<file path="src/rtl/rob_nway.sv">
// rob_nway: reorder buffer with DEPTH entries, CDB_N completion ports and two
// combinational operand lookups. The tag of an entry is its index.
// Optional feature: define ROB_CDB_FWD_EN to forward same-cycle CDB results
// onto the lookup ports.
module rob_nway #(
    parameter int DEPTH     = 16,
    parameter int XLEN      = 32,
    parameter int REG_IDX_W = 5,
    parameter int CDB_N     = 2,
    localparam int TAG_W    = $clog2(DEPTH)
) (
    input  logic                   clock,
    input  logic                   reset_n,
    input  logic                   disp_valid,
    input  logic [REG_IDX_W-1:0]   disp_dest_idx,
    output logic                   disp_ready,
    output logic [TAG_W-1:0]       disp_tag,
    input  logic [CDB_N-1:0]       cdb_valid,
    input  logic [CDB_N*TAG_W-1:0] cdb_tag,
    input  logic [CDB_N*XLEN-1:0]  cdb_value,
    input  logic [CDB_N-1:0]       cdb_mispredict,
    input  logic [2*TAG_W-1:0]     lk_tag,
    output logic [1:0]             lk_ready,
    output logic [2*XLEN-1:0]      lk_value,
    output logic                   ret_valid,
    output logic [REG_IDX_W-1:0]   ret_dest_idx,
    output logic [XLEN-1:0]        ret_value,
    output logic [TAG_W-1:0]       ret_tag,
    output logic                   ret_flush,
    output logic [TAG_W:0]         count,
    output logic                   empty
);

    localparam int CNT_W = TAG_W + 1;

    logic [DEPTH-1:0]                busy_q, busy_d;
    logic [DEPTH-1:0]                done_q, done_d;
    logic [DEPTH-1:0]                mispred_q, mispred_d;
    logic [DEPTH-1:0][REG_IDX_W-1:0] dest_q, dest_d;
    logic [DEPTH-1:0][XLEN-1:0]      value_q, value_d;
    logic [TAG_W-1:0]                head_q, head_d;
    logic [TAG_W-1:0]                tail_q, tail_d;
    logic [CNT_W-1:0]                count_q, count_d;

    logic full;
    logic dispatch;

    // Handshake and retire signals derived from the registered state only.
    always_comb begin
        full         = (count_q == CNT_W'(DEPTH));
        disp_ready   = !full;
        disp_tag     = tail_q;
        ret_valid    = busy_q[head_q] && done_q[head_q];
        ret_flush    = ret_valid && mispred_q[head_q];
        ret_dest_idx = dest_q[head_q];
        ret_value    = value_q[head_q];
        ret_tag      = head_q;
        dispatch     = disp_valid && disp_ready && !ret_flush;
        count        = count_q;
        empty        = (count_q == '0);
    end

    // Next-state: CDB writes, then retire, then dispatch; a flush overrides all.
    always_comb begin
        busy_d    = busy_q;
        done_d    = done_q;
        mispred_d = mispred_q;
        dest_d    = dest_q;
        value_d   = value_q;
        head_d    = head_q;
        tail_d    = tail_q;
        count_d   = count_q;

        // Walk ports high to low so the lowest-numbered port is written last.
        for (int p = CDB_N - 1; p >= 0; p--) begin
            if (cdb_valid[p] && busy_q[cdb_tag[p*TAG_W +: TAG_W]]) begin
                done_d[cdb_tag[p*TAG_W +: TAG_W]]    = 1'b1;
                value_d[cdb_tag[p*TAG_W +: TAG_W]]   = cdb_value[p*XLEN +: XLEN];
                mispred_d[cdb_tag[p*TAG_W +: TAG_W]] = cdb_mispredict[p];
            end
        end

        if (ret_valid) begin
            busy_d[head_q] = 1'b0;
            done_d[head_q] = 1'b0;
            head_d         = head_q + TAG_W'(1);
        end

        // The tail slot is never busy while not full, so it cannot collide with a CDB hit.
        if (dispatch) begin
            busy_d[tail_q]    = 1'b1;
            done_d[tail_q]    = 1'b0;
            mispred_d[tail_q] = 1'b0;
            value_d[tail_q]   = '0;
            dest_d[tail_q]    = disp_dest_idx;
            tail_d            = tail_q + TAG_W'(1);
        end

        unique case ({dispatch, ret_valid})
            2'b10:   count_d = count_q + CNT_W'(1);
            2'b01:   count_d = count_q - CNT_W'(1);
            default: count_d = count_q;
        endcase

        if (ret_flush) begin
            busy_d    = '0;
            done_d    = '0;
            mispred_d = '0;
            dest_d    = dest_q;
            value_d   = value_q;
            head_d    = '0;
            tail_d    = '0;
            count_d   = '0;
        end
    end

    // State registers; reset drops every entry at once.
    always_ff @(posedge clock or negedge reset_n) begin
        if (!reset_n) begin
            busy_q    <= '0;
            done_q    <= '0;
            mispred_q <= '0;
            dest_q    <= '0;
            value_q   <= '0;
            head_q    <= '0;
            tail_q    <= '0;
            count_q   <= '0;
        end else begin
            busy_q    <= busy_d;
            done_q    <= done_d;
            mispred_q <= mispred_d;
            dest_q    <= dest_d;
            value_q   <= value_d;
            head_q    <= head_d;
            tail_q    <= tail_d;
            count_q   <= count_d;
        end
    end

    // Operand lookups read pre-update state, optionally overlaid with CDB forwarding.
    always_comb begin
        lk_ready = '0;
        lk_value = '0;
        for (int l = 0; l < 2; l++) begin
            if (busy_q[lk_tag[l*TAG_W +: TAG_W]] && done_q[lk_tag[l*TAG_W +: TAG_W]]) begin
                lk_ready[l]              = 1'b1;
                lk_value[l*XLEN +: XLEN] = value_q[lk_tag[l*TAG_W +: TAG_W]];
            end
`ifdef ROB_CDB_FWD_EN
            if (!ret_flush && busy_q[lk_tag[l*TAG_W +: TAG_W]]) begin
                for (int p = CDB_N - 1; p >= 0; p--) begin
                    if (cdb_valid[p] && (cdb_tag[p*TAG_W +: TAG_W] == lk_tag[l*TAG_W +: TAG_W])) begin
                        lk_ready[l]              = 1'b1;
                        lk_value[l*XLEN +: XLEN] = cdb_value[p*XLEN +: XLEN];
                    end
                end
            end
`endif
        end
    end

endmodule

</file>
<file path="config.mk">
export PLATFORM = ihp-sg13g2
export DESIGN_NAME = rob_nway
export DESIGN_NICKNAME = d
export VERILOG_FILES = /design/src/rtl/rob_nway.sv
export SDC_FILE = /design/constraint.sdc
export NUM_CORES = 2
export LEC_CHECK = 0
export BUFFER_PORTS_ARGS = -buffer_cell sg13g2_buf_4
export CAP_MARGIN = 20
export CORE_UTILIZATION = 58
export CTS_CLUSTER_SIZE = 6
export DETAILED_ROUTE_END_ITERATION = 7
export PLACE_DENSITY = 0.8
export SLEW_MARGIN = 20
export SYNTH_ARGS = -nofsm -noshare
export SYNTH_HDL_FRONTEND = slang
export SYNTH_SLANG_ARGS = --single-unit
</file>
<file path="constraint.sdc">
create_clock -name clock -period 1.7 [get_ports clock]
set_input_delay 0 -clock clock [delete_from_list [all_inputs] [get_ports clock]]
set_output_delay 0 -clock clock [all_outputs]
set_load 0.01 [all_outputs]
</file>
<file path="ihp-sg13g2_excerpts/config.mk">
# Some lines of ihp-sg13g2/config.mk
# The design's config.mk overrides what is set with ?=.
export DONT_USE_CELLS += \
sg13g2_lgcp_1 \
sg13g2_sighold \
sg13g2_slgcp_1 \
sg13g2_dfrbp_2
export IO_PLACER_V ?= Metal2
export IO_PLACER_H ?= Metal3
export CORE_MARGIN ?= 17.5
export PLACE_DENSITY ?= 0.65
export MIN_ROUTING_LAYER    ?= Metal2
export MAX_ROUTING_LAYER    ?= Metal5
</file>
<file path="ihp-sg13g2_excerpts/tech.lef">
# Some lines of ihp-sg13g2/lef/sg13g2_tech.lef
LAYER Metal1
  TYPE ROUTING ;
  DIRECTION HORIZONTAL ;
  PITCH 0.42 ;
  WIDTH 0.16 ;
END Metal1
LAYER Metal2
  TYPE ROUTING ;
  DIRECTION VERTICAL ;
  PITCH 0.48 ;
  WIDTH 0.20 ;
END Metal2
LAYER Metal3
  TYPE ROUTING ;
  DIRECTION HORIZONTAL ;
  PITCH 0.42 ;
  WIDTH 0.20 ;
END Metal3
LAYER Metal4
  TYPE ROUTING ;
  DIRECTION VERTICAL ;
  PITCH 0.48 ;
  WIDTH 0.20 ;
END Metal4
LAYER Metal5
  TYPE ROUTING ;
  DIRECTION HORIZONTAL ;
  PITCH 0.42 ;
  WIDTH 0.20 ;
END Metal5
# Some lines of ihp-sg13g2/lef/sg13g2_stdcell.lef
SITE CoreSite
  CLASS CORE ;
  SIZE 0.48 BY 3.78 ;
END CoreSite
</file>
<file path="ihp-sg13g2_excerpts/setRC.tcl">
# Some lines of ihp-sg13g2/setRC.tcl
# kohm/um and pF/um, for estimates until the routed wires are extracted.
set_layer_rc -layer Metal2 -resistance 2.53519E-03 -capacitance 1.69121E-04
set_layer_rc -layer Metal3 -resistance 1.54329E-03 -capacitance 1.82832E-04
set_layer_rc -layer Metal4 -resistance 6.31424E-04 -capacitance 1.66454E-04
set_layer_rc -layer Metal5 -resistance 6.84051E-04 -capacitance 8.57431E-05
set_wire_rc -signal -resistance 2.07259E-03 -capacitance 1.73072E-04
set_wire_rc -clock -resistance 2.48603E-03 -capacitance 1.44812E-04
</file>
<file path="ihp-sg13g2_excerpts/cells.lib">
/* Parts of the Liberty data used for synthesis and timing (excerpt, values as in the source). It
   holds, for a selection of cell families, the type with the most instances after synthesis. It
   also covers part of the worst setup path after layout. Delay tables are given for some arcs of
   that path, cut to the rows and columns near its slews and loads. Of an arc's conditions, only
   those that set its delay on the path are kept. Further tables are examples, with their first few
   index points only. Other cells, attributes and tables are omitted. */
/* ihp-sg13g2/lib/sg13g2_stdcell_typ_1p20V_25C.lib */
library (sg13g2_stdcell_typ_1p20V_25C) {
  delay_model : table_lookup;
  capacitive_load_unit (1,pf);
  leakage_power_unit : "1pW";
  time_unit : "1ns";
  voltage_unit : "1V";
  nom_temperature : 25;
  nom_voltage : 1.2;
  operating_conditions (sg13g2_stdcell_typ_1p20V_25C) {
    process : 1;
    temperature : 25;
    voltage : 1.2;
  }
  lu_table_template (TIMING_DELAY_7x7ds1) {
    variable_1 : input_net_transition;
    variable_2 : total_output_net_capacitance;
  }
  power_lut_template (passive_POWER_7x1ds1) {
    variable_1 : input_transition_time;
  }
  cell (sg13g2_a22oi_1) {
    area : 10.8486;
    pin (Y) {
      direction : "output";
      function : "!((A1*A2)+(B1*B2))";
      timing () {
        related_pin : "B2";
        timing_sense : negative_unate;
        timing_type : combinational;
        when : "(A1 * !A2)";
        cell_fall (TIMING_DELAY_7x7ds1) {
          index_1 ("0.0966, 0.174");
          index_2 ("0.001, 0.0234, 0.039");
          values ( \
            "0.0598503, 0.170419, 0.23514", \
            "0.0741788, 0.206527, 0.275347" \
          );
        }
      }
    }
    pin (A1) {
      direction : "input";
      capacitance : 0.00310361;
    }
    pin (A2) {
      direction : "input";
      capacitance : 0.00309569;
    }
    pin (B1) {
      direction : "input";
      capacitance : 0.00303787;
    }
    pin (B2) {
      direction : "input";
      capacitance : 0.00301539;
    }
  }
  cell (sg13g2_buf_2) {
    area : 9.072;
    pin (X) {
      direction : "output";
      function : "A";
      timing () {
        related_pin : "A";
        timing_sense : positive_unate;
        timing_type : combinational;
        cell_fall (TIMING_DELAY_7x7ds1) {
          index_1 ("0.0186, 0.0966, 0.174");
          index_2 ("0.001, 0.0468");
          values ( \
            "0.0610477, 0.122568", \
            "0.0973287, 0.160149", \
            "0.121182, 0.185907" \
          );
        }
      }
    }
    pin (A) {
      direction : "input";
      capacitance : 0.00261926;
    }
  }
  cell (sg13g2_dfrbpq_1) {
    area : 48.9888;
    cell_leakage_power : 510.516;
    pin (Q) {
      direction : "output";
      function : "IQ";
    }
    pin (CLK) {
      direction : "input";
      capacitance : 0.00276968;
      internal_power () {
        rise_power (passive_POWER_7x1ds1) {
          index_1 ("0.0186, 0.0966, 0.174");
          values ( \
            "0.0110468, 0.0106605, 0.0106869" \
          );
        }
      }
    }
    pin (D) {
      direction : "input";
      capacitance : 0.00141962;
    }
    pin (RESET_B) {
      direction : "input";
      capacitance : 0.00508666;
    }
    ff (IQ,IQN) {
      clear : "RESET_B'";
      clocked_on : "CLK";
      next_state : "D";
    }
  }
  cell (sg13g2_dfrbpq_2) {
    area : 50.8032;
    pin (Q) {
      direction : "output";
      function : "IQ";
      timing () {
        related_pin : "CLK";
        timing_sense : non_unate;
        timing_type : rising_edge;
        cell_rise (TIMING_DELAY_7x7ds1) {
          index_1 ("0.0186, 0.0966, 0.174");
          index_2 ("0.001, 0.0468, 0.078");
          values ( \
            "0.167479, 0.239245, 0.282804", \
            "0.205028, 0.276785, 0.320311", \
            "0.230715, 0.302456, 0.345941" \
          );
        }
      }
    }
    pin (CLK) {
      direction : "input";
      capacitance : 0.00277906;
    }
    pin (D) {
      direction : "input";
      capacitance : 0.00142328;
    }
    pin (RESET_B) {
      direction : "input";
      capacitance : 0.00513072;
    }
    ff (IQ,IQN) {
      clear : "RESET_B'";
      clocked_on : "CLK";
      next_state : "D";
    }
  }
  cell (sg13g2_mux4_1) {
    area : 38.1024;
    pin (X) {
      direction : "output";
      function : "(A0*(!S0*!S1))+(A1*(S0*!S1))+(A2*(!S0*S1))+(A3*(S0*S1))";
      timing () {
        related_pin : "S0";
        timing_sense : negative_unate;
        timing_type : combinational;
        when : "(A2 * !A3 * S1)";
        cell_fall (TIMING_DELAY_7x7ds1) {
          index_1 ("0.0186, 0.0966");
          index_2 ("0.001, 0.0234, 0.039");
          values ( \
            "0.194835, 0.275779, 0.316005", \
            "0.234428, 0.315231, 0.355565" \
          );
        }
      }
    }
    pin (A0) {
      direction : "input";
      capacitance : 0.0027824;
    }
    pin (A1) {
      direction : "input";
      capacitance : 0.00275974;
    }
    pin (A2) {
      direction : "input";
      capacitance : 0.00278105;
    }
    pin (A3) {
      direction : "input";
      capacitance : 0.00284281;
    }
    pin (S0) {
      direction : "input";
      capacitance : 0.00824878;
    }
    pin (S1) {
      direction : "input";
      capacitance : 0.00501805;
    }
  }
  cell (sg13g2_nand2_2) {
    area : 10.8864;
    pin (Y) {
      direction : "output";
      function : "!(A*B)";
      timing () {
        related_pin : "B";
        timing_sense : negative_unate;
        timing_type : combinational;
        cell_rise (TIMING_DELAY_7x7ds1) {
          index_1 ("0.0186, 0.0966, 0.174");
          index_2 ("0.001, 0.0468, 0.078");
          values ( \
            "0.0246127, 0.0903247, 0.133784", \
            "0.0487727, 0.133504, 0.17829", \
            "0.0611994, 0.168046, 0.21761" \
          );
        }
      }
    }
    pin (A) {
      direction : "input";
      capacitance : 0.00559162;
    }
    pin (B) {
      direction : "input";
      capacitance : 0.00571313;
    }
  }
  cell (sg13g2_nor2_1) {
    area : 7.2576;
    cell_leakage_power : 82.9235;
    pin (Y) {
      direction : "output";
      function : "!(A+B)";
    }
    pin (A) {
      direction : "input";
      capacitance : 0.00304068;
    }
    pin (B) {
      direction : "input";
      capacitance : 0.00291906;
    }
  }
  cell (sg13g2_o21ai_1) {
    area : 9.072;
    cell_leakage_power : 126.64;
    pin (Y) {
      direction : "output";
      function : "!((A1+A2)*B1)";
      timing () {
        related_pin : "A2";
        timing_sense : negative_unate;
        timing_type : combinational;
        cell_rise (TIMING_DELAY_7x7ds1) {
          index_1 ("0.0186, 0.0966");
          index_2 ("0.001, 0.0234");
          values ( \
            "0.0584838, 0.216364", \
            "0.0878974, 0.251992" \
          );
        }
      }
    }
    pin (A1) {
      direction : "input";
      capacitance : 0.00337155;
    }
    pin (A2) {
      direction : "input";
      capacitance : 0.0033406;
    }
    pin (B1) {
      direction : "input";
      capacitance : 0.00320963;
    }
  }
}
</file>
=== The excerpt's cells in the synthesized netlist ===
{| class="wikitable"
|+ Cells by type
! library cell !! number !! area (um^2)
|-
| o21ai_1 || 821 || 7,448.1
|-
| nor2_1 || 655 || 4,753.7
|-
| dfrbpq_1 || 653 || 31,989.7
|-
| mux4_1 || 529 || 20,156.2
|-
| a22oi_1 || 446 || 4,838.5
|-
| buf_2 || 233 || 2,113.8
|-
| nand2_2 || 11 || 119.8
|-
| types not in the excerpt (33) || 2,210 || 24,338.4
|-
| total || 5,558 || 95,758.1
|}

=== Cell delays on the worst setup path of the routed design ===
Loads are pin plus wire capacitance. Wire resistance can move a delay away from a plain table lookup.

* Path kind: register to register
* Launch clock arrival: 0.3654 ns

{| class="wikitable"
|+ Arcs
! library cell !! pins !! edges !! input wire delay (ns) !! slew at the input (ns) !! fanout !! output load (pF) !! cell delay (ns) !! output arrival (ns)
|-
| dfrbpq_2 || CLK to Q || rise to rise || 0.0000 || 0.0233 || 5 || 0.0320 || 0.2177 || 0.5831
|-
| buf_8 || A to X || rise to rise || 0.0010 || 0.0758 || 7 || 0.0930 || 0.1191 || 0.7032
|-
| mux4_1 || S0 to X || rise to fall || 0.0022 || 0.0592 || 1 || 0.0184 || 0.2781 || 0.9835
|-
| a22oi_1 || A1 to Y || fall to rise || 0.0005 || 0.0878 || 1 || 0.0145 || 0.1608 || 1.1448
|-
| a22oi_1 || B2 to Y || rise to fall || 0.0003 || 0.1574 || 2 || 0.0125 || 0.1366 || 1.2817
|-
| buf_2 || A to X || fall to fall || 0.0003 || 0.1150 || 1 || 0.0114 || 0.1173 || 1.3992
|-
| nand2_2 || B to Y || fall to rise || 0.0002 || 0.0327 || 2 || 0.0356 || 0.0809 || 1.4804
|-
| buf_8 || A to X || rise to rise || 0.0003 || 0.0903 || 8 || 0.1032 || 0.1293 || 1.6100
|-
| buf_1 || A to X || rise to rise || 0.0044 || 0.0652 || 1 || 0.0163 || 0.1145 || 1.7289
|-
| nand2_2 || A to Y || rise to fall || 0.0005 || 0.0748 || 2 || 0.0363 || 0.1310 || 1.8604
|-
| buf_8 || A to X || fall to fall || 0.0012 || 0.1257 || 5 || 0.0982 || 0.1404 || 2.0019
|-
| buf_8 || A to X || fall to fall || 0.0081 || 0.0576 || 4 || 0.0289 || 0.0915 || 2.1015
|-
| o21ai_1 || A2 to Y || fall to rise || 0.0001 || 0.0270 || 1 || 0.0105 || 0.1287 || 2.2303
|}

* Arrival time: 2.2304 ns
* Data required time: 1.9096 ns
* Path slack: -0.3208 ns

==> flow_summary.json <==
{
  "cts_root_buffer": "buf_16",
  "period_minus_slack_ns": 2.02,
  "synth_area_leaders": "dfrbpq_1 33%, mux4_1 21%, o21ai_1 7.8%",
  "dieArea_mm2": 0.195,
  "irDropWorstVdd_uv": 15200,
  "hp-class": "in2reg",
  "grt_pass1_wl_um": 467000,
  "worst_pin_slew_ns": 0.522,
  "gp_congestion": 0.613,
  "multi_input_area_mm2": 0.0541,
  "grt_max_degree": 17,
  "fill_cells": 5978,
  "maxCapViolCount": 0,
  "hold_violations": 0,
  "cts.clk_slew.worst_paths_ns": 0.02,
  "crit_slowest_cell": "mux4_1",
  "hold_ws_ns": 0.204,
  "synth_compound_area_share_pct": 14.9,
  "synth_comb_area_leader": "multiplexers",
  "synth_cells": 5558,
  "wirelength_um": 361000,
  "die_w_um": 441,
  "start_kind": "flip-flop",
  "drt_iter0_drc": 9477,
  "drive_above_1_share_pct": 20.8,
  "start_util_pct": 58.3,
  "power_density_mw_per_mm2": 785,
  "synthXorXnorAreaFrac_pct": 0.0758,
  "relSlewSlack_pct": 79.2,
  "p_clk_share_pct": 17.8,
  "pwr-share-seq_pct": 39.8,
  "seq_area_frac_synth_pct": 33.4,
  "placed_area_mm2": 0.103,
  "crit_fanout": 8,
  "antenna_cells": 0,
  "cts.sinks": 653,
  "via_per_inst": 9.24,
  "place_hpwl_um": 247000,
  "die_h_um": 441,
  "synth.area.mux_share_pct": 24.3,
  "taps": 0,
  "path_cells": "buf_8 -> mux4_1 -> a22oi_1 -> a22oi_1 -> buf_2 -> nand2_2 -> buf_8 -> buf_1 -> nand2_2 -> buf_8 -> buf_8 -> o21ai_1",
  "synth_warnings": 1,
  "grt_overflow": 0,
  "arrival_ns": 2.23,
  "p_leak_nw": 4190,
  "dr.pass1.iters": 6,
  "synth_cell_types": 40,
  "syn_nets": 5650,
  "critPathKind": "reg2reg",
  "synth_top_area_cell": "dfrbpq_1",
  "htreeDepth": 4,
  "fmax_mhz": 495,
  "rsz0062_at_grt": "yes",
  "wl_per_cell_um": 54.6,
  "cpPeakStageDelay_ns": 0.28,
  "clock_path_buffers": 3,
  "timing.final.crit_share_pct": 119,
  "required_ns": 1.91,
  "final_net_count": 6692,
  "grt_use_total_pct": 21.2,
  "power_switching_mw": 29.5,
  "io_pins": 212,
  "clk_latency_ns": 0.37,
  "status": "finished, violations left",
  "setup_ws_ns": -0.321,
  "sw_frac_of_total_pct": 31.5,
  "intPower_mw": 64.1,
  "cts_made_buffers": 126,
  "synth-simple-area-share_pct": 16.0,
  "failed_checks": "max-fanout violations, negative setup slack",
  "finClkSkew_ns": 0.0128,
  "synthToLayoutAreaGrowth_pct": 24.4,
  "drv_fanout": 1,
  "final_area_mm2": 0.119,
  "cts_tree": "done",
  "synth_top_area_share_pct": 33.4,
  "core_area_mm2": 0.164,
  "port_buffers": 211,
  "cp-end-kind": "flip-flop",
  "cp_common_cell": "buf_8",
  "setup_viol": 711,
  "post-route-drc-count": 0,
  "comb_power_share_pct": 42.3,
  "vias": 61000,
  "netlist_area_mm2": 0.0958,
  "syn_avg_cell_area_um2": 17.2,
  "ys.flop_type": "dfrbpq_1",
  "rows": 107,
  "regArea_mm2": 0.0320,
  "ant_nets": 0,
  "antenna_found_initial": 1,
  "grt_pass1_vias": 52300,
  "slew_viol_final": 0,
  "synth.ff_latch_count": 653
}
-- layout by cell type, fill, tap and decap left out, types with 28 or more instances in the layout --
master	instances
nor3_1	522
o21ai_1	821
nand2b_1	98
nor2_1	647
nand2_2	38
nor2b_1	61
mux2_1	168
and2_1	68
buf_1	774
buf_4	319
a21o_1	61
buf_2	255
mux4_1	529
a22oi_1	446
a21oi_1	72
nor3_2	44
dlygate4sd3_1	73
buf_8	264
nor2b_2	41
nand2_1	112
inv_1	41
a221oi_1	28
dfrbpq_1	634
nor4_2	66
buf_16	282
-- stage by stage --
stage                     setup slack [ns]  power [mW]  setup TNS, ns  utilization, %  cells
final                               -0.321        93.6        -121.88            72.6   6602
after CTS                          -0.0682        85.6          -1.07            69.0   6482
after global placement              -0.623        65.1        -103.32            62.7   6218
after detailed placement            -0.612        66.3        -118.20            62.7   6221
after global routing                -0.326        95.1        -151.55            72.6   6602
after floorplan                     0.0471        55.1              0               -   5558
-- kinds of logic after synthesis --
family                 count (synthesis)
multiplexers                         699
flip-flops                           653
AND/OR/NAND/NOR                     1789
AO/OA/AOI/OAI                       1444
XOR/XNOR                               5
buffers and inverters                968
-- cell type report --
cell class / count / share of cell area [%]
multi-input combinational: 3937 / 45.4
clock buffer: 129 / 4.91
clock inverter: 1 / 0.00457
sequential: 653 / 26.9
timing repair buffer: 1838 / 22.6
inverter: 44 / 0.219
-- worst max-delay path: cells and delay by family, from the launching register on --
kind	cells	cell delay (ns)
compound gates	3	0.43
mux	1	0.28
simple gates	2	0.21
buf+inv	6	0.71
flops	1	0.22
-- flip-flops by register name (all words and copies together), names as in the netlist --
signal,flops
value_q,512
dest_q,80
busy_q,16
done_q,16
mispred_q,16
count,5
disp_tag,4
ret_tag,4
-- power by group through the flow --
stage | sequential (mW) | combinational (mW) | clock (mW)
finish | 37.3 | 39.6 | 16.7
global route | 37.4 | 40.8 | 16.9
CTS | 36.3 | 33.1 | 16.2
detailed placement | 36.2 | 30.1 | 0
global placement | 35.8 | 29.3 | 0
floorplan | 33.1 | 22.0 | 0
-- final timing paths --
check / startpoint / end / slack [ns] / depth (start not counted)
min in group asynchronous: reset_n / value_q[73]$_DFFE_PN0N_ / 0.44 / 3
setup / recovery: ret_tag[1]$_DFFE_PN0P_ / value_q[59]$_DFFE_PN0N_ / -0.32 / 12
hold reg to reg: dest_q[46]$_DFFE_PN0P_ / dest_q[46]$_DFFE_PN0P_ / 0.32 / 1
setup reg to reg: ret_tag[1]$_DFFE_PN0P_ / value_q[59]$_DFFE_PN0N_ / -0.32 / 12
hold / removal: cdb_tag[0] / value_q[500]$_DFFE_PN0N_ / 0.20 / 5
max in group asynchronous: reset_n / dest_q[56]$_DFFE_PN0P_ / 0.56 / 6
-- per-layer routing --
metal | GRT usage [%] | wire (um) | up-vias
Metal2 | 48.6 | 136000 | 28200
Metal3 | 31.8 | 139000 | 8047
Metal1 | - | - | 23700
Metal4 | 5.85 | 75800 | 1027
Metal5 | 0.435 | 9230 | -
-- synthesized netlist by cell type, types with 128 or more instances --
library cell and instances:
buf_4 128, dfrbpq_1 653, nand2_1 139, buf_2 233
nor3_1 565, a22oi_1 446, buf_8 137, o21ai_1 821
nor2_1 655, buf_1 419, mux4_1 529, mux2_1 170
-- timing repair --
item,4_1_cts,5_1_grt
gates resized for setup,415,432
hold endpoints to repair,456,2
pin swaps,74,459
setup buffers,61,130
hold buffers,72,1
setup endpoints to repair,680,756
Power figures use the tool's default switching activity.
